<file path="src/rtl/cordic_phase_sequencer.sv">
// Phase-accumulating sequencer for an iterative CORDIC: issues one angle per sample, waits for done, wraps phase into [-PI, PI).
// Result is held in HOLD until out_ready; no new CORDIC start is issued while the output is stalled.
module cordic_phase_sequencer #(
  parameter int WIDTH       = 16,
  parameter int ANGLE_WIDTH = 32,
  parameter int TIMEOUT     = 31
) (
  input  logic                          clock,
  input  logic                          reset_n,
  input  logic                          enable,
  input  logic                          load,
  input  logic signed [ANGLE_WIDTH-1:0] phase_init,
  input  logic signed [ANGLE_WIDTH-1:0] phase_step,
  output logic                          cordic_start,
  output logic signed [ANGLE_WIDTH-1:0] cordic_angle,
  output logic signed [WIDTH-1:0]       cordic_x_start,
  output logic signed [WIDTH-1:0]       cordic_y_start,
  input  logic                          cordic_done,
  input  logic signed [WIDTH-1:0]       cordic_cos,
  input  logic signed [WIDTH-1:0]       cordic_sin,
  output logic                          out_valid,
  input  logic                          out_ready,
  output logic signed [WIDTH-1:0]       out_cos,
  output logic signed [WIDTH-1:0]       out_sin,
  output logic signed [ANGLE_WIDTH-1:0] out_angle,
  output logic                          busy,
  output logic                          timeout_err,
  output logic [15:0]                   sample_count
);

  localparam int CNT_W = $clog2(TIMEOUT + 1);

  localparam logic signed [ANGLE_WIDTH:0] PI_EXT     = (ANGLE_WIDTH+1)'(33'sh0_6487ED51);
  localparam logic signed [ANGLE_WIDTH:0] TWO_PI_EXT = (ANGLE_WIDTH+1)'(33'sh0_C90FDAA2);

  typedef enum logic [1:0] {
    IDLE  = 2'd0,
    ISSUE = 2'd1,
    WAIT  = 2'd2,
    HOLD  = 2'd3
  } state_t;

  state_t state, state_nxt;

  logic signed [ANGLE_WIDTH-1:0] phase_q;
  logic signed [ANGLE_WIDTH-1:0] phase_next;
  logic signed [ANGLE_WIDTH:0]   sum_ext;
  logic signed [ANGLE_WIDTH:0]   wrap_ext;
  logic [CNT_W-1:0]              wait_cnt;
  logic                          timeout_hit;
  logic                          accept;

  // Gain-compensated start vector; independent of state and reset.
  assign cordic_x_start = WIDTH'(16'sh26DD);
  assign cordic_y_start = '0;

  assign timeout_hit = (state == WAIT) && !cordic_done && (wait_cnt == CNT_W'(TIMEOUT - 1));
  assign accept      = (state == HOLD) && out_ready;

  // Sign-extended add, then a single correction brings the sum back into [-PI, PI).
  always_comb begin
    sum_ext  = {phase_q[ANGLE_WIDTH-1], phase_q} + {phase_step[ANGLE_WIDTH-1], phase_step};
    wrap_ext = sum_ext;
    if (sum_ext >= PI_EXT) begin
      wrap_ext = sum_ext - TWO_PI_EXT;
    end else if (sum_ext < -PI_EXT) begin
      wrap_ext = sum_ext + TWO_PI_EXT;
    end
  end

  assign phase_next = ANGLE_WIDTH'(wrap_ext);

  always_ff @(posedge clock or negedge reset_n) begin
    if (!reset_n) begin
      state <= IDLE;
    end else begin
      state <= state_nxt;
    end
  end

  always_comb begin
    state_nxt = state;
    case (state)
      IDLE: begin
        if (!load && enable) begin
          state_nxt = ISSUE;
        end
      end
      ISSUE: begin
        state_nxt = WAIT;
      end
      WAIT: begin
        if (cordic_done) begin
          state_nxt = HOLD;
        end else if (timeout_hit) begin
          state_nxt = IDLE;
        end
      end
      HOLD: begin
        if (out_ready) begin
          state_nxt = enable ? ISSUE : IDLE;
        end
      end
      default: begin
        state_nxt = IDLE;
      end
    endcase
  end

  always_comb begin
    cordic_start = (state == ISSUE);
    busy         = (state != IDLE);
    out_valid    = (state == HOLD);
  end

  always_ff @(posedge clock or negedge reset_n) begin
    if (!reset_n) begin
      phase_q      <= '0;
      cordic_angle <= '0;
      wait_cnt     <= '0;
      out_cos      <= '0;
      out_sin      <= '0;
      out_angle    <= '0;
      timeout_err  <= 1'b0;
      sample_count <= '0;
    end else begin
      if (state == IDLE && load) begin
        phase_q     <= phase_init;
        timeout_err <= 1'b0;
      end

      // Angle is latched on entry to ISSUE and held through WAIT.
      if (state_nxt == ISSUE) begin
        cordic_angle <= phase_q;
      end

      if (state == ISSUE) begin
        wait_cnt <= '0;
      end else if (state == WAIT) begin
        wait_cnt <= wait_cnt + 1'b1;
      end

      if (state == WAIT && cordic_done) begin
        out_cos   <= cordic_cos;
        out_sin   <= cordic_sin;
        out_angle <= cordic_angle;
        phase_q   <= phase_next;
      end

      if (timeout_hit) begin
        timeout_err <= 1'b1;
      end

      if (accept) begin
        sample_count <= sample_count + 16'd1;
      end
    end
  end

endmodule

</file>
<file path="config.mk">
export PLATFORM = asap7
export DESIGN_NAME = cordic_phase_sequencer
export DESIGN_NICKNAME = d
export VERILOG_FILES = /design/src/rtl/cordic_phase_sequencer.sv
export SDC_FILE = /design/constraint.sdc
export NUM_CORES = 1
export LEC_CHECK = 0
export BUFFER_PORTS_ARGS = -buffer_cell BUFx2_ASAP7_75t_R
export CORE_UTILIZATION = 58
export CORNER = WC
export DETAILED_ROUTE_END_ITERATION = 8
export GPL_TIMING_DRIVEN = 0
export PLACE_DENSITY = 0.9
export SYNTH_ARGS = -nofsm -noshare
export SYNTH_HDL_FRONTEND = slang
export SYNTH_SLANG_ARGS = --single-unit
</file>
<file path="constraint.sdc">
# times in ps, capacitances in fF
create_clock -name clock -period 1190 [get_ports clock]
set_input_delay 59.5 -clock clock [delete_from_list [all_inputs] [get_ports clock]]
set_output_delay 59.5 -clock clock [all_outputs]
set_load 0.5 [all_outputs]
</file>
<file path="asap7_excerpts/config.mk">
# Some lines of asap7/config.mk
# The design's config.mk overrides what is set with ?=.
export DONT_USE_CELLS          = *x1p*_ASAP7* *xp*_ASAP7*
export DONT_USE_CELLS          += SDF* ICG*
export IO_PLACER_H             ?= M4
export IO_PLACER_V             ?= M5
export PLACE_DENSITY ?= 0.60
export MIN_ROUTING_LAYER       ?= M2
export MIN_CLK_ROUTING_LAYER   ?= M4
export MAX_ROUTING_LAYER       ?= M7
</file>
<file path="asap7_excerpts/tech.lef">
# Some lines of asap7/lef/asap7_tech_1x_201209.lef
LAYER M2
  TYPE ROUTING ;
  DIRECTION HORIZONTAL ;
  WIDTH 0.018 ;
  PITCH 0.045 0.036 ;
END M2
LAYER M3
  TYPE ROUTING ;
  DIRECTION VERTICAL ;
  PITCH 0.036 ;
  WIDTH 0.018 ;
END M3
LAYER M4
  TYPE ROUTING ;
  DIRECTION HORIZONTAL ;
  PITCH 0.048 ;
  WIDTH 0.024 ;
END M4
LAYER M5
  TYPE ROUTING ;
  DIRECTION VERTICAL ;
  PITCH 0.048 ;
  WIDTH 0.024 ;
END M5
LAYER M6
  TYPE ROUTING ;
  DIRECTION HORIZONTAL ;
  PITCH 0.064 ;
  WIDTH 0.032 ;
END M6
LAYER M7
  TYPE ROUTING ;
  DIRECTION VERTICAL ;
  PITCH 0.064 ;
  WIDTH 0.032 ;
  TYPE ROUTING ;
  DIRECTION VERTICAL ;
END M7
# Some lines of asap7/lef/asap7sc7p5t_28_R_1x_220121a.lef
SITE asap7sc7p5t
  CLASS CORE ;
  SIZE 0.054 BY 0.270 ;
END asap7sc7p5t
</file>
<file path="asap7_excerpts/setRC.tcl">
# Some lines of asap7/setRC.tcl
# Resistance in kohm and capacitance in fF, per um of wire. Final timing uses extracted values instead.
set_layer_rc -layer M2 -resistance 4.62311E-02 -capacitance 1.84542E-01
set_layer_rc -layer M3 -resistance 3.63251E-02 -capacitance 1.53955E-01
set_layer_rc -layer M4 -resistance 2.03083E-02 -capacitance 1.89434E-01
set_layer_rc -layer M5 -resistance 1.93005E-02 -capacitance 1.71593E-01
set_layer_rc -layer M6 -resistance 1.18619E-02 -capacitance 1.76146E-01
set_layer_rc -layer M7 -resistance 1.25311E-02 -capacitance 1.47030E-01
set_wire_rc -signal -resistance 3.23151E-02 -capacitance 1.73323E-01
set_wire_rc -clock -resistance 5.13971E-02 -capacitance 1.44549E-01
</file>
<file path="asap7_excerpts/cells.lib">
/* Excerpt of the cell library that the flow read, with its values unchanged. Cells: for some kinds
   of gate, the type with the most total area after synthesis of run 1. Some cells of the worst
   setup path after layout of run 1 are included. Some of that path's arcs have their delay table,
   with only the index points near the path's slews and loads. Where several tables fit an arc's
   edges, the slowest sets its delay; tables that set no delay on this path are left out. The other
   tables are samples, cut to their first index points. All files have the units and conditions of
   the first. Other cells, attributes and tables are omitted. */
/* asap7/lib/NLDM/asap7sc7p5t_AO_RVT_SS_nldm_211120.lib.gz */
library (asap7sc7p5t_AO_RVT_SS_nldm_211120) {
  delay_model : table_lookup;
  capacitive_load_unit (1,ff);
  leakage_power_unit : "1pW";
  time_unit : "1ps";
  voltage_unit : "1V";
  input_threshold_pct_fall : 50;
  input_threshold_pct_rise : 50;
  nom_temperature : 100;
  nom_voltage : 0.63;
  output_threshold_pct_fall : 50;
  output_threshold_pct_rise : 50;
  slew_lower_threshold_pct_fall : 10;
  slew_lower_threshold_pct_rise : 10;
  slew_upper_threshold_pct_fall : 90;
  slew_upper_threshold_pct_rise : 90;
  operating_conditions (PVT_0P63V_100C) {
    process : 1;
    temperature : 100;
    voltage : 0.63;
  }
  lu_table_template (delay_template_7x7_x1) {
    variable_1 : input_net_transition;
    variable_2 : total_output_net_capacitance;
  }
  cell (AO221x2_ASAP7_75t_R) {
    area : 0.16038;
    pin (Y) {
      direction : output;
      function : "(A1 * A2) + (B1 * B2) + (C)";
      timing () {
        related_pin : "B2";
        timing_sense : positive_unate;
        timing_type : combinational;
        when : "(A1 * !A2 * B1 * !C)";
        cell_fall (delay_template_7x7_x1) {
          index_1 ("20, 40, 80");
          index_2 ("2.88, 5.76");
          values ( \
            "62.3303, 72.5184", \
            "67.6425, 77.8231", \
            "78.8693, 89.0268" \
          );
        }
      }
    }
    pin (A1) {
      direction : input;
      capacitance : 0.436488;
    }
    pin (A2) {
      direction : input;
      capacitance : 0.404571;
    }
    pin (B1) {
      direction : input;
      capacitance : 0.483565;
    }
    pin (B2) {
      direction : input;
      capacitance : 0.450588;
    }
    pin (C) {
      direction : input;
      capacitance : 0.447812;
    }
  }
}
/* asap7/lib/NLDM/asap7sc7p5t_INVBUF_RVT_SS_nldm_220122.lib.gz */
library (asap7sc7p5t_INVBUF_RVT_SS_nldm_211120) {
  lu_table_template (delay_template_7x7_x1) {
    variable_1 : input_net_transition;
    variable_2 : total_output_net_capacitance;
  }
  cell (BUFx3_ASAP7_75t_R) {
    area : 0.08748;
    pin (Y) {
      direction : output;
      function : "A";
      timing () {
        related_pin : "A";
        timing_sense : positive_unate;
        timing_type : combinational;
        cell_fall (delay_template_7x7_x1) {
          index_1 ("20, 40, 80");
          index_2 ("2.88, 5.76");
          values ( \
            "33.4763, 39.1304", \
            "40.4033, 46.0787", \
            "51.3206, 57.2445" \
          );
        }
      }
    }
    pin (A) {
      direction : input;
      capacitance : 0.587707;
    }
  }
  cell (INVx1_ASAP7_75t_R) {
    area : 0.04374;
    leakage_power () {
      value : 707.158;
    }
    pin (Y) {
      direction : output;
      function : "!A";
      timing () {
        related_pin : "A";
        timing_sense : negative_unate;
        timing_type : combinational;
        cell_rise (delay_template_7x7_x1) {
          index_1 ("10, 20, 40");
          index_2 ("1.44, 2.88, 5.76");
          values ( \
            "16.4251, 25.6911, 44.1006", \
            "20.0288, 29.3156, 47.7034", \
            "26.8262, 36.9058, 55.3468" \
          );
        }
      }
    }
    pin (A) {
      direction : input;
      capacitance : 0.578766;
    }
  }
}
/* asap7/lib/NLDM/asap7sc7p5t_OA_RVT_SS_nldm_211120.lib.gz */
library (asap7sc7p5t_OA_RVT_SS_nldm_211120) {
  lu_table_template (delay_template_7x7_x1) {
    variable_1 : input_net_transition;
    variable_2 : total_output_net_capacitance;
  }
  cell (OA21x2_ASAP7_75t_R) {
    area : 0.10206;
    leakage_power () {
      value : 2495.68;
    }
    pin (Y) {
      direction : output;
      function : "(A1 * B) + (A2 * B)";
    }
    pin (A1) {
      direction : input;
      capacitance : 0.513005;
    }
    pin (A2) {
      direction : input;
      capacitance : 0.542924;
    }
    pin (B) {
      direction : input;
      capacitance : 0.531608;
    }
  }
  cell (OA222x2_ASAP7_75t_R) {
    area : 0.17496;
    pin (Y) {
      direction : output;
      function : "(A1 * B1 * C1) + (A1 * B1 * C2) + (A1 * B2 * C1) + (A1 * B2 * C2) + (A2 * B1 * C1) + (A2 * B1 * C2) + (A2 * B2 * C1) + (A2 * B2 * C2)";
      timing () {
        related_pin : "B1";
        timing_sense : positive_unate;
        timing_type : combinational;
        when : "(!A1 * A2 * !B2 * !C1 * C2)";
        cell_rise (delay_template_7x7_x1) {
          index_1 ("10, 20, 40");
          index_2 ("1.44, 2.88");
          values ( \
            "49.3619, 56.3366", \
            "51.8597, 58.84", \
            "56.895, 63.8636" \
          );
        }
      }
    }
    pin (A1) {
      direction : input;
      capacitance : 0.547698;
    }
    pin (A2) {
      direction : input;
      capacitance : 0.503609;
    }
    pin (B1) {
      direction : input;
      capacitance : 0.502966;
    }
    pin (B2) {
      direction : input;
      capacitance : 0.459645;
    }
    pin (C1) {
      direction : input;
      capacitance : 0.506426;
    }
    pin (C2) {
      direction : input;
      capacitance : 0.476348;
    }
  }
}
/* asap7/lib/NLDM/asap7sc7p5t_SEQ_RVT_SS_nldm_220123.lib */
library (asap7sc7p5t_SEQ_RVT_SS_nldm_220123) {
  power_lut_template (passive_power_template_7x1) {
    variable_1 : input_transition_time;
  }
  cell (DFFASRHQNx1_ASAP7_75t_R) {
    area : 0.37908;
    leakage_power () {
      value : 4004.39;
    }
    pin (QN) {
      direction : output;
      function : "IQN";
    }
    pin (CLK) {
      direction : input;
      capacitance : 0.433982;
      internal_power () {
        when : "(!D * !RESETN * !SETN * !QN)";
        rise_power (passive_power_template_7x1) {
          index_1 ("5, 10, 20");
          values ( \
            "0.212268, 0.210696, 0.208206" \
          );
        }
      }
    }
    pin (D) {
      direction : input;
      capacitance : 0.527811;
    }
    pin (RESETN) {
      direction : input;
      capacitance : 0.704025;
    }
    pin (SETN) {
      direction : input;
      capacitance : 1.02641;
    }
    ff (IQN,IQNN) {
      clear : "!SETN";
      clocked_on : "CLK";
      next_state : "!D";
      preset : "!RESETN";
    }
  }
}
/* asap7/lib/NLDM/asap7sc7p5t_SIMPLE_RVT_SS_nldm_211120.lib.gz */
library (asap7sc7p5t_SIMPLE_RVT_SS_nldm_211120) {
  lu_table_template (delay_template_7x7_x1) {
    variable_1 : input_net_transition;
    variable_2 : total_output_net_capacitance;
  }
  power_lut_template (power_template_7x7_x1) {
    variable_1 : input_transition_time;
    variable_2 : total_output_net_capacitance;
  }
  cell (AND2x2_ASAP7_75t_R) {
    area : 0.08748;
    leakage_power () {
      value : 2258.46;
    }
    pin (Y) {
      direction : output;
      function : "(A * B)";
      internal_power () {
        related_pin : "B";
        rise_power (power_template_7x7_x1) {
          index_1 ("5, 10, 20");
          index_2 ("1.44, 2.88, 5.76");
          values ( \
            "0.138848, 0.144898, 0.150271", \
            "0.13715, 0.142799, 0.148319", \
            "0.133599, 0.138831, 0.144043" \
          );
        }
      }
    }
    pin (A) {
      direction : input;
      capacitance : 0.447496;
    }
    pin (B) {
      direction : input;
      capacitance : 0.490388;
    }
  }
  cell (AND5x2_ASAP7_75t_R) {
    area : 0.2916;
    pin (Y) {
      direction : output;
      function : "(A * B * C * D * E)";
      timing () {
        related_pin : "D";
        timing_sense : positive_unate;
        timing_type : combinational;
        cell_rise (delay_template_7x7_x1) {
          index_1 ("20, 40");
          index_2 ("5.76, 11.52, 23.04");
          values ( \
            "77.0721, 97.7209, 135.732", \
            "81.3742, 102.07, 140.06" \
          );
        }
      }
    }
    pin (A) {
      direction : input;
      capacitance : 0.930814;
    }
    pin (B) {
      direction : input;
      capacitance : 0.885103;
    }
    pin (C) {
      direction : input;
      capacitance : 0.912315;
    }
    pin (D) {
      direction : input;
      capacitance : 0.881985;
    }
    pin (E) {
      direction : input;
      capacitance : 0.86807;
    }
  }
  cell (MAJx2_ASAP7_75t_R) {
    area : 0.13122;
    pin (Y) {
      direction : output;
      function : "(A * B) + (A * C) + (B * C)";
      timing () {
        related_pin : "C";
        timing_sense : positive_unate;
        timing_type : combinational;
        when : "(A * !B)";
        cell_rise (delay_template_7x7_x1) {
          index_1 ("5, 10, 20, 40, 80, 160");
          index_2 ("1.44, 2.88");
          values ( \
            "32.8019, 38.6607", \
            "34.4743, 40.3476", \
            "37.3928, 43.2649", \
            "42.7124, 48.5517", \
            "51.3244, 57.3344", \
            "63.8045, 70.136" \
          );
        }
      }
    }
    pin (A) {
      direction : input;
      capacitance : 0.55588;
    }
    pin (B) {
      direction : input;
      capacitance : 1.04623;
    }
    pin (C) {
      direction : input;
      capacitance : 0.882621;
    }
  }
  cell (XNOR2x2_ASAP7_75t_R) {
    area : 0.16038;
    leakage_power () {
      value : 3279.96;
    }
    pin (Y) {
      direction : output;
      function : "(A * B) + (!A * !B)";
    }
    pin (A) {
      direction : input;
      capacitance : 0.902191;
    }
    pin (B) {
      direction : input;
      capacitance : 0.858791;
    }
  }
  cell (XOR2x1_ASAP7_75t_R) {
    area : 0.17496;
    pin (Y) {
      direction : output;
      function : "(A * !B) + (!A * B)";
      timing () {
        related_pin : "B";
        timing_sense : positive_unate;
        timing_type : combinational;
        when : "!A";
        cell_rise (delay_template_7x7_x1) {
          index_1 ("20, 40, 80");
          index_2 ("0.72, 1.44");
          values ( \
            "30.8184, 35.5638", \
            "36.2971, 41.0464", \
            "44.405, 49.2344" \
          );
        }
      }
    }
    pin (A) {
      direction : input;
      capacitance : 1.40758;
    }
    pin (B) {
      direction : input;
      capacitance : 1.41527;
    }
  }
}
</file>
## After elaboration in Yosys (flattened, before gate mapping)

Index checks and enable logic that the tools add are counted.

- Register bits after elaboration: 152
- Logic and storage cells: 48
- Output and inout port bits: 148

- Add/subtract/negate cells: 5
- Equal/unequal tests: 5
- Order comparisons: 2
- Muxes and demuxes: 14
- Reduce and logical (&&, ||, !) cells: 13

Operator list:

| operator | count |
|---|---|
| two-way mux 32 bit | 4 |
| adder 32 x 32 -> 33 bit | 1 |
| >= comparator 33 x 32 -> 1 bit, second input constant | 1 |
| less-than comparator 33 x 32 -> 1 bit, second input constant | 1 |
| adder 32 x 31 -> 32 bit, second input constant | 1 |
| subtractor 32 x 31 -> 32 bit, second input constant | 1 |
| adder 16 x 1 -> 16 bit, second input constant | 1 |
| two-way mux 5 bit | 2 |
| two-way mux 2 bit | 4 |
| case mux 2 bit (4 select lines) | 1 |
| nonzero test 2 bit | 4 |
| logical AND 1 bit | 6 |
| adder 5 x 1 -> 5 bit, second input constant | 1 |
| == test 5 bit, second input constant | 1 |
| == test 2 x 1 -> 1 bit, second input constant | 2 |
| == test 2 bit, second input constant | 2 |
| two-way mux 1 bit | 3 |
| logical NOT 1 bit | 2 |
| logical NOT 2 bit | 1 |

## Depth between registers and ports, before layout

Gate-level depths: netlist of run 1.

- Depth after elaboration: 7
- Gate-level depth with buffers: 20
- Gate-level depth less buffers: 18

## Worst setup path after synthesis of run 1

No wires, ideal clock.

- Kind: register -> register
- Start: reg phase_q[3]
- End: reg phase_q[29]
- Buffers on the path: 0
- Data required time: 1154.4 ps
- Data arrival time: 1003.2 ps
- Slack: 151.2 ps
- Cell stages (with the launch flop): 19
- Clock period less this slack: 1038.8 ps
- Cell sequence: DFFASRHQNx1 INVx1 AO22x1 AO32x1 AO21x2 AO221x2 AO21x2 AOI21x1 MAJx2 MAJx2 FAx1 INVx1 AND3x1 AND5x2 AO221x2 AND2x4 AO32x1 XNOR2x1 OA222x2

- Cells in the longest elaborated chain, start to end: 5
- Elaborated cells on any way between the ends: 8

Ends and longest elaborated chain:

| element | line | text |
|---|---|---|
| from (decl) | 45 | `logic signed [ANGLE_WIDTH-1:0] phase_q;` |
| from (signal assigned) | 128 | `phase_q <= phase_init;` |
| from (signal assigned) | 147 | `phase_q <= phase_next;` |
| adder 32 x 32 -> 33 bit (*) | 62 | `sum_ext = {phase_q[ANGLE_WIDTH-1], phase_q} + {phase_step[ANGLE_WIDTH-1], phase_step};` |
| adder 32 x 31 -> 32 bit or less-than comparator 33 x 32 -> 1 bit (tied branches) | 67, 66 |  |
| two-way mux 32 bit | 66 | `end else if (sum_ext < -PI_EXT) begin` |
| two-way mux 32 bit (*) | 64 | `if (sum_ext >= PI_EXT) begin` |
| two-way mux 32 bit (*) | 143 | `if (state == WAIT && cordic_done) begin` |

Mark *: on every way between the ends. The rest lies on a longest branch, timed or not.
A chain may end at the register's enable or synchronous reset.

## Worst setup path after layout of run 1

- Start: reg phase_q[3]
- End: reg phase_q[6]

Same word-level chain as after synthesis.

## The excerpt's cells in the synthesized netlist of run 1

Instances and area:

| library cell | count | area of all instances (µm²) |
|---|---|---|
| DFFASRHQNx1 | 152 | 57.620 |
| AND2x2 | 113 | 9.885 |
| OA21x2 | 93 | 9.492 |
| XNOR2x2 | 59 | 9.462 |
| INVx1 | 176 | 7.698 |
| OA222x2 | 11 | 1.925 |
| MAJx2 | 7 | 0.919 |
| XOR2x1 | 4 | 0.700 |
| AO221x2 | 2 | 0.321 |
| AND5x2 | 1 | 0.292 |
| BUFx3 | 1 | 0.087 |
| types not in the excerpt (40) | 674 | 71.792 |
| total | 1293 | 170.192 |

## Worst setup path after layout of run 1, arc by arc

Extracted parasitics: loads include the wires, and delays are computed at the effective capacitance, not at the whole load.

- Kind: register -> register
- Launch clock arrival: 129.8 ps

Arcs:

| library cell | arc | edges | input wire delay (ps) | input slew (ps) | fanout | output load (fF) | cell delay (ps) |
|---|---|---|---|---|---|---|---|
| DFFASRHQNx1 | CLK->QN | rise->rise | 0.0 | 26.5 | 6 | 5.70 | 126.2 |
| INVx1 | A->Y | rise->fall | 1.2 | 102.6 | 5 | 3.34 | 51.5 |
| AO22x1 | B2->Y | fall->fall | 0.1 | 58.0 | 3 | 2.49 | 62.4 |
| AO32x1 | A3->Y | fall->fall | 0.3 | 36.0 | 1 | 0.60 | 51.6 |
| AO21x2 | B->Y | fall->fall | 0.0 | 17.1 | 5 | 4.96 | 52.8 |
| AO221x2 | B2->Y | fall->fall | 0.7 | 36.7 | 4 | 4.55 | 72.2 |
| AO21x2 | A1->Y | fall->fall | 1.0 | 41.3 | 3 | 3.53 | 54.8 |
| AOI21x1 | A2->Y | fall->rise | 0.9 | 29.4 | 3 | 3.40 | 38.3 |
| MAJx2 | C->Y | rise->rise | 0.2 | 60.3 | 1 | 1.12 | 45.7 |
| MAJx2 | C->Y | rise->rise | 0.1 | 18.9 | 1 | 1.98 | 39.2 |
| FAx1 | A->SN | rise->fall | 0.2 | 26.1 | 1 | 1.03 | 73.1 |
| BUFx3 | A->Y | fall->fall | 0.1 | 55.7 | 4 | 3.31 | 45.2 |
| INVx1 | A->Y | fall->rise | 0.9 | 20.7 | 4 | 3.47 | 33.3 |
| AND3x1 | A->Y | rise->rise | 0.2 | 55.4 | 1 | 0.93 | 47.4 |
| AND5x2 | D->Y | rise->rise | 0.0 | 23.6 | 1 | 0.54 | 59.1 |
| AO221x2 | B2->Y | rise->rise | 0.0 | 20.2 | 7 | 6.33 | 63.5 |
| BUFx3 | A->Y | rise->rise | 1.0 | 58.3 | 10 | 6.66 | 50.5 |
| AO32x1 | A2->Y | rise->rise | 0.8 | 39.5 | 1 | 1.49 | 47.6 |
| XOR2x1 | B->Y | rise->rise | 0.1 | 32.6 | 1 | 0.99 | 36.0 |
| OA222x2 | B1->Y | rise->rise | 0.2 | 27.9 | 1 | 0.73 | 50.4 |

- Data arrival time: 1238.9 ps
- Data required time: 1288.6 ps
- Slack: 49.7 ps

==> impl_metrics.json, run 1 <==
{
  "outcome": "completed",
  "fin_setup_tns_ps": 0,
  "cts_tree": "done",
  "wl_um": 4360,
  "slew_headroom": 0.156,
  "dr_wl_m4_um": 661,
  "ant_nets": 0,
  "synth_common_cells": "176 x INVx1, 152 x DFFASRHQNx1, 113 x AND2x2",
  "synth_cell_type_count": 51,
  "cts_max_level": 4,
  "min_period_ps": 1140,
  "cp-end-kind": "register",
  "avgRoutedWirePerCell_um": 2.25,
  "final_cells": 1942,
  "crit_family": "compound AO/OA/AOI/OAI gates",
  "core_um2": 290,
  "grt_pass1_vias": 13200,
  "start_kind": "register",
  "worst_ep_arrival_time_ps": 1239,
  "synth_top_area_cell": "DFFASRHQNx1",
  "die_area_um2": 366,
  "rsz0062_at_grt": "no",
  "place_inst": 1820,
  "powerDensity_nw_per_um2": 5520,
  "crit_chain": "INVx1 -> AO22x1 -> AO32x1 -> AO21x2 -> AO221x2 -> AO21x2 -> AOI21x1 -> MAJx2 -> MAJx2 -> FAx1 -> BUFx3 -> INVx1 -> AND3x1 -> AND5x2 -> AO221x2 -> BUFx3 -> AO32x1 -> XOR2x1 -> OA222x2",
  "cp_slowest_cell": "DFFASRHQNx1",
  "die_w_um": 19.1,
  "finClkSkew_ps": 9.27,
  "synth_top_area_frac": 0.339,
  "cp.required_ps": 1289,
  "clkTransAtPathRegs_ps": 28,
  "firstDrtPassIters": 4,
  "critPathMaxStageDelay_ps": 126,
  "yosysSeqAreaShare": 0.339,
  "root_buffer": "BUFx4",
  "m3_length_um": 2110,
  "die_h_um": 19.1,
  "crit_buf_inv": 4,
  "synthCells": 1293,
  "maxCapViolCount": 0,
  "hold_class": "input port to register",
  "fmaxAchievable_mhz": 877,
  "yosys-top-cells-area": "DFFASRHQNx1 34%, AND2x2 5.8%, OA21x2 5.6%, XNOR2x2 5.6%, INVx1 4.5%",
  "p_leak_nw": 2120,
  "grt_pass1_wl_um": 6630,
  "via_count": 14500,
  "final_util": 0.726,
  "placed_area_um2": 199,
  "synth.most_common_cell": "INVx1",
  "antennaDiodeCount": 0,
  "worst_pin_slew_ps": 270,
  "drive_above_1_share": 0.445,
  "wl_m2_um": 1360,
  "synth.ff_latch_count": 152,
  "syn_area_per_cell_um2": 0.132,
  "ys_warn_count": 1,
  "portBuffers": 217,
  "criticalPathCategory": "register to register",
  "stdcell_area_um2": 211,
  "setup-violations-final": 0,
  "yosys_most_used_dff": "DFFASRHQNx1",
  "vias_per_cell": 7.48,
  "cts_buffer_depth": 2,
  "place_congestion": 0.660,
  "total_power_mw": 1.16,
  "io_pins": 250,
  "synthArstFlopShare": 1.00,
  "worst-path-max-fanout": 10,
  "clk_latency_ps": 131,
  "grt_max_degree": 69,
  "hpwl_um": 3320,
  "hold_viol": 0,
  "drc_errors": 0,
  "rows": 63,
  "grt.total_usage": 0.141,
  "netlist_area_um2": 170,
  "ir_drop_uv": 2080,
  "grt_overflow": 0,
  "drv_slew": 0,
  "cts.sinks": 152,
  "cts_buffers": 17,
  "start_util": 0.586,
  "nNetsFinal": 1907,
  "fin_crit_sh": 0.958,
  "first_iter_violations": 449,
  "area_growth_pct": 23.9
}
==> flip-flops by register name, summed over array words and instances, names as in the netlist <==
register	cells
state	2
phase_q	32
out_sin	16
timeout_err	1
wait_cnt	5
cordic_angle	32
out_cos	16
sample_count	16
out_angle	32
==> stage by stage <==
step / setup WS (ps) / hold slack, ps
after floorplan: 151 / 31.3
after global placement: 31.4 / 82.9
after detailed placement: 24.9 / 71.9
after CTS: 17.8 / 2.49
after global routing: 30.5 / 0.927
final: 49.7 / 6.99
==> layout make-up <==
cell class                 instances  area (µm²)
clock inverter                    14        2.03
multi-input combinational        882        98.6
inverter                         179        7.90
clock buffer                      18        3.57
timing repair buffer             309        23.4
tap                              126        3.67
buffer                            78        5.96
fill                            1447        79.5
sequential                       152        57.6
tie                              184        8.05
==> power breakdown <==
part	switching, mW	internal [mW]
Sequential	0.0330	0.199
Combinational	0.417	0.400
Clock	0.0556	0.0560
==> tightest hold or removal path, delay by kind of cell <==
kind	cells	cell delay, ps
simple gates	1	28
compound gates	1	26
buf+inv	2	49
==> worst paths after layout <==
check	startpoint	endpoint	slack, ps	cells past startpoint
max	phase_q[3]	phase_q[6]	50	19
max reg2reg	phase_q[3]	phase_q[6]	50	19
max in group asynchronous	reset_n	out_sin[13]	1049	5
min	cordic_cos[13]	out_cos[13]	7	4
min in group asynchronous	reset_n	cordic_angle[2]	28	5
min reg2reg	timeout_err	timeout_err	85	1
==> cells in the final DEF, fill, tap and decap left out, types with 20 or more instances in the layout <==
cell         netlist  routed
BUFx2             73     378
INVx1            176     176
TIEHIx1            1     161
DFFASRHQNx1      152     152
AND2x2           113     113
OA21x2            93      93
AO21x1            86      86
NAND2x1           84      84
XNOR2x2           59      59
OR3x1             57      57
AND3x1            40      40
AO32x1            36      36
OA211x2           34      34
OR2x2             32      32
AOI21x1           24      24
TIELOx1            1      23
XNOR2x1           21      21
NOR2x1            20      20
==> routing by layer <==
layer  vias to the layer above  GRT usage  share of wire
M1                        5253          -              -
M5                           2     0.0483          0.054
M2                        7613      0.314           0.31
M4                         244     0.0456           0.15
M3                        1406      0.286           0.48
M7                           -          0              0
M6                           0          0              0
==> cell families (layout without fill, tap and decap cells) <==
| group | after synthesis | after routing | share of synthesized area |
|---|---|---|---|
| AOI/OAI and AO/OA | 385 | 385 | 0.269 |
| adders and majority gates | 9 | 9 | 0.00780 |
| and+or+nand+nor | 393 | 393 | 0.211 |
| DFF | 152 | 152 | 0.339 |
| other | 2 | 184 | 0.000514 |
| buffers and inverters | 257 | 598 | 0.0815 |
| xor gates and xnor gates | 95 | 95 | 0.0917 |
==> timing repair <==
| item | CTS | global route |
|---|---|---|
| endpoints found under the setup margin | 0 | 25 |
| hold buffers | 84 | 5 |
| resized for setup | 0 | 0 |
| hold endpoints to repair | 113 | 5 |
| setup buffers | 0 | 1 |
Note: power is estimated with default switching activity, not from simulation.
==> run 2, diff against run 1 <==
--- a/config.mk
+++ b/config.mk
@@ -10,7 +10,7 @@
 export CORNER = WC
 export DETAILED_ROUTE_END_ITERATION = 8
 export GPL_TIMING_DRIVEN = 0
-export PLACE_DENSITY = 0.9
+export PLACE_DENSITY_LB_ADDON = 0.1
 export SYNTH_ARGS = -nofsm -noshare
 export SYNTH_HDL_FRONTEND = slang
 export SYNTH_SLANG_ARGS = --single-unit
==> run 2 against run 1 <==
Maximum frequency shrank 0.49%. Worst hold slack improved by 3.4 ps. Clock skew fell by 0.47 ps. Critical endpoint is now phase_q[15]. Cell area is 0.17% higher. Critical path depth unchanged. Largest power group unchanged.
==> impl_metrics.json, run 2 (synthesized netlist as in run 1, its figures left out) <==
{
  "outcome": "completed",
  "m3_length_um": 2030,
  "final_util": 0.727,
  "rsz0062_at_grt": "no",
  "grt.total_usage": 0.140,
  "wl_um": 4330,
  "holdPathStages": 4,
  "grt_pass1_vias": 12500,
  "antennaDiodeCount": 0,
  "worst_pin_slew_ps": 248,
  "stdcell_area_um2": 211,
  "cts_max_level": 4,
  "p_leak_nw": 2110,
  "worst_ep_arrival_time_ps": 1237,
  "cp.required_ps": 1281,
  "fmaxAchievable_mhz": 873,
  "firstDrtPassIters": 4,
  "start_kind": "register",
  "criticalPathCategory": "register to register",
  "crit_start": "phase_q[3]",
  "layout_common_cells": "375 x BUFx2, 176 x INVx1, 161 x TIEHIx1",
  "grt_overflow": 0,
  "avgRoutedWirePerCell_um": 2.23,
  "cts.sinks": 152,
  "vias_per_cell": 7.42,
  "wl_m2_um": 1490,
  "first_iter_violations": 419,
  "ant_nets": 0,
  "fin_setup_tns_ps": 0,
  "drv_slew": 0,
  "place_congestion": 0.596,
  "hpwl_um": 3370,
  "area_growth_pct": 24.1,
  "die_w_um": 19.1,
  "reg2reg_depth": 19,
  "clk_latency_ps": 128,
  "cts_buffers": 17,
  "via_count": 14400,
  "rrSetupSlack_ps": 44,
  "hold_viol": 0,
  "io_pins": 250,
  "cp-end-kind": "register",
  "worst-path-max-fanout": 10,
  "finClkSkew_ps": 8.80,
  "root_buffer": "BUFx4",
  "maxCapViolCount": 0,
  "grt_pass1_wl_um": 6490,
  "dr_wl_m4_um": 627,
  "start_util": 0.586,
  "grt_max_degree": 74,
  "slew_headroom": 0.226,
  "timing.rr.end": "phase_q[15]",
  "reg_top3": "cordic_angle x32, out_angle x32, phase_q x32",
  "fill_cells": 1547,
  "ir_drop_uv": 2070,
  "layout_commonest_cell": "BUFx2",
  "die_area_um2": 366,
  "hold_class": "input port to register",
  "cts_buffer_depth": 2,
  "powerDensity_nw_per_um2": 5500,
  "drive_above_1_share": 0.444,
  "nNetsFinal": 1903,
  "die_h_um": 19.1,
  "r2r-start": "phase_q[3]",
  "min-delay-start": "cordic_cos[7]",
  "placed_area_um2": 199,
  "fin_crit_sh": 0.963,
  "cts_tree": "done",
  "clkTransAtPathRegs_ps": 26,
  "min_period_ps": 1146,
  "core_um2": 290,
  "portBuffers": 217,
  "setup-violations-final": 0,
  "rows": 63,
  "drc_errors": 0,
  "hold-path-endpoint": "out_cos[7]"
}
[run 2: worst max-delay path by stage]
stage / end / cells after the start / slack (ps)
global placement: phase_q[6] / 18 / 30
CTS: phase_q[6] / 18 / 17
detailed placement: phase_q[6] / 18 / 22
floorplan: phase_q[29] / 18 / 151
global route: phase_q[15] / 19 / 22
finish: phase_q[15] / 19 / 44
[run 2: metal layers]
| layer | vias up | part of all wire | global-route usage |
|---|---|---|---|
| M2 | 7714 | 0.34 | 0.339 |
| M4 | 177 | 0.14 | 0.0339 |
| M7 | - | 0 | 0 |
| M1 | 5248 | - | - |
| M6 | 0 | 0.00069 | 0 |
| M3 | 1244 | 0.47 | 0.276 |
| M5 | 2 | 0.040 | 0.0361 |
[run 2: stage by stage]
step	hold slack, ps	total power [mW]	setup WS, ps	std cells
finish	10.4	1.16	44.1	1938
floorplan	31.3	0.889	151	1475
CTS	1.21	1.15	17.2	1935
global placement	83.0	1.03	30.4	1818
global route	3.32	1.20	22.3	1938
detailed placement	63.9	1.04	22.4	1820
[run 2: final cells by class]
type / instances / area [µm²] / area share
Clock buffer: 20 / 3.98 / 0.0188
Inverter: 179 / 7.90 / 0.0374
Buffer: 78 / 5.96 / 0.0282
Tie cell: 184 / 8.05 / 0.0381
Sequential cell: 152 / 57.6 / 0.273
Timing Repair Buffer: 305 / 23.1 / 0.109
Multi-Input combinational cell: 882 / 98.6 / 0.467
Clock inverter: 12 / 2.29 / 0.0108
Tap cell: 126 / 3.67 / 0.0174
[run 2: power by group]
group          internal [mW]  switching, mW
Combinational          0.399          0.417
Sequential             0.199         0.0332
Clock                 0.0598         0.0520
[run 2: repair_timing]
item,in CTS,in global routing
hold buffers,83,2
endpoints found under the hold margin,216,2
gates resized for setup,0,0
endpoints found under the setup margin,0,21
setup buffers,0,1
[run 2: worst max-delay path: stages, from the launching register on]
cell         delay [ps]
DFFASRHQNx1         127
INVx1                58
AO22x1               63
AO32x1               51
AO21x2               53
AO221x2              73
AO21x2               54
AOI21x1              42
MAJx2                52
MAJx2                42
FAx1                 71
INVx1                44
OR5x1                73
AOI221x1             31
AOI211x1             52
BUFx6f               50
BUFx4f               40
AO32x1               55
XOR2x1               46
AOI21x1              22
==> run 3, diff against run 2 <==
--- a/config.mk
+++ b/config.mk
@@ -6,11 +6,13 @@
 export NUM_CORES = 1
 export LEC_CHECK = 0
 export BUFFER_PORTS_ARGS = -buffer_cell BUFx2_ASAP7_75t_R
+export CORE_ASPECT_RATIO = 1.75
 export CORE_UTILIZATION = 58
 export CORNER = WC
 export DETAILED_ROUTE_END_ITERATION = 8
 export GPL_TIMING_DRIVEN = 0
-export PLACE_DENSITY_LB_ADDON = 0.1
+export PLACE_DENSITY = 0.82
+export REMOVE_ABC_BUFFERS = 1
 export SYNTH_ARGS = -nofsm -noshare
 export SYNTH_HDL_FRONTEND = slang
 export SYNTH_SLANG_ARGS = --single-unit
==> run 3 against run 2 <==
Cell count down 0.98%. Wire length fell by 3.0%. Worst setup slack worse by 7.7 ps. Critical path type unchanged. Cell area rose by 0.16%. Maximum frequency down 0.67%. Core utilization is 0.38 points higher. Register-to-register slack got worse by 8 ps. Sequential power about the same. Sequential share of layout area about the same. Clock power increased by 29%. Die area increased by 0.75%.
==> impl_metrics.json, run 3 (synthesized netlist as in run 1, its figures left out) <==
{
  "first_iter_violations": 272,
  "die_h_um": 24.7,
  "dpl_worst_slack_ps": -19.2,
  "avgRoutedWirePerCell_um": 2.19,
  "finClkSkew_ps": 13.9,
  "grt.total_usage": 0.137,
  "outcome": "completed",
  "cts_buffers": 17,
  "rows": 83,
  "clkTransAtPathRegs_ps": 20,
  "cts_max_level": 4,
  "maxCapViolCount": 0,
  "critPathMaxStageDelay_ps": 95,
  "ant_nets": 0,
  "core_um2": 289,
  "cp.required_ps": 1270,
  "firstDrtPassIters": 4,
  "p_leak_nw": 2150,
  "drive_above_1_share": 0.426,
  "fin_setup_tns_ps": 0,
  "worst_slack_ps": 36.4,
  "crit_chain": "BUFx3 -> XNOR2x2 -> AND2x2 -> AND2x2 -> AO21x2 -> AO221x2 -> AO21x2 -> AOI21x1 -> MAJx2 -> MAJx2 -> FAx1 -> INVx1 -> OR5x1 -> AOI221x1 -> AOI211x1 -> BUFx4f -> BUFx3 -> AND4x2 -> NOR2x1 -> AO32x1 -> OA222x2",
  "worst_ep_arrival_time_ps": 1234,
  "nNetsFinal": 1844,
  "postCtsResizedCells": 0,
  "hpwl_um": 3350,
  "timing.rr.end": "phase_q[21]",
  "ir_drop_uv": 1880,
  "fmaxAchievable_mhz": 867,
  "fin_crit_sh": 0.969,
  "via_count": 13500,
  "slew_headroom": 0.140,
  "drv_slew": 0,
  "grt_max_degree": 67,
  "hold_viol": 0,
  "powerDensity_nw_per_um2": 5700,
  "hold_class": "input port to register",
  "die_area_um2": 369,
  "reg2reg_depth": 21,
  "area_growth_pct": 24.3,
  "antennaDiodeCount": 0,
  "clk_latency_ps": 119,
  "layout_common_cells": "283 x BUFx2, 176 x INVx1, 161 x TIEHIx1",
  "vias_per_cell": 7.06,
  "grt_pass1_wl_um": 6520,
  "io_pins": 250,
  "setup-violations-final": 0,
  "cp_slowest_cell": "DFFASRHQNx1",
  "layout_commonest_cell": "BUFx2",
  "reg_top3": "cordic_angle x32, out_angle x32, phase_q x32",
  "grt_overflow": 0,
  "cts_tree": "done",
  "crit_family": "compound AO/OA/AOI/OAI gates",
  "criticalPathCategory": "register to register",
  "die_w_um": 14.9,
  "cp-end-kind": "register",
  "drc_errors": 0,
  "crit_cells": 21,
  "rrSetupSlack_ps": 36,
  "root_buffer": "BUFx8",
  "critPathCapture": "phase_q[21]",
  "crit_buf_inv": 4,
  "min_period_ps": 1154,
  "cts_buffer_depth": 2,
  "portBuffers": 217,
  "total_power_mw": 1.21,
  "start_util": 0.588,
  "place_congestion": 0.615,
  "wl_um": 4200,
  "worst_pin_slew_ps": 275,
  "rsz0062_at_grt": "no",
  "crit_start": "phase_q[3]",
  "r2r-start": "phase_q[3]",
  "cts.sinks": 152,
  "grt_pass1_vias": 12900,
  "start_kind": "register",
  "worst-path-max-fanout": 11
}
[run 3: stage by stage]
step	cells	utilization	area [µm²]	hold WS [ps]
final	1919	0.731	211	5.46
after global routing	1919	0.731	211	0.0321
after CTS	1902	0.727	210	0.193
after detailed placement	1819	0.688	199	71.3
after global placement	1780	0.667	193	85.0
after floorplan	1397	-	172	31.3
[run 3: report_power, final]
part	internal [mW]	leakage (nW)	switching (mW)	total, mW
logic	0.409	1610	0.416	0.827
clock network	0.0878	150	0.0572	0.145
registers	0.199	384	0.0333	0.233
[run 3: layer usage]
metal  share of wire  wire length (µm)  vias up  track usage
M7                 0                 0        -            0
M6                 0                 0        0            0
M5             0.046               193        0       0.0485
M4             0.094               395      136       0.0341
M3              0.56              2360      857        0.322
M2              0.30              1250     7427        0.256
M1                 -                 -     5119            -
[run 3: worst min path at each step]
stage                                  to      startpoint  slack (ps)  depth (start not counted)
final                         phase_q[19]  phase_init[19]           5                          4
after global routing          phase_q[16]  phase_init[16]        0.03                          3
after CTS                      out_cos[1]   cordic_cos[1]         0.2                          3
after detailed placement     out_angle[9]         reset_n          71                          1
after global placement        timeout_err     timeout_err          85                          1
after floorplan           cordic_angle[0]         reset_n          31                          0
[run 3: worst register-to-register path: stages, from the launching register on]
cell and delay [ps]:
DFFASRHQNx1 95, BUFx3 40, XNOR2x2 62, AND2x2 39
AND2x2 31, AO21x2 50, AO221x2 73, AO21x2 55
AOI21x1 43, MAJx2 50, MAJx2 39, FAx1 94
INVx1 42, OR5x1 70, AOI221x1 32, AOI211x1 49
BUFx4f 52, BUFx3 45, AND4x2 42, NOR2x1 16
AO32x1 48, OA222x2 54
[run 3: timing repair]
action,CTS,global route
endpoints found under the setup margin,12,16
hold buffers,50,8
hold endpoints to repair,74,8
setup buffers,1,9
pin swaps,1,1
[run 3: cell type report]
cell class / count / area [µm²]
tie: 184 / 8.05
clock buffer: 20 / 5.86
clock inverter: 12 / 1.74
timing repair buffer: 324 / 26.9
tap: 166 / 4.84
inverter: 179 / 7.90
multi-input combinational: 882 / 98.6
fill: 1532 / 77.7
sequential: 152 / 57.6
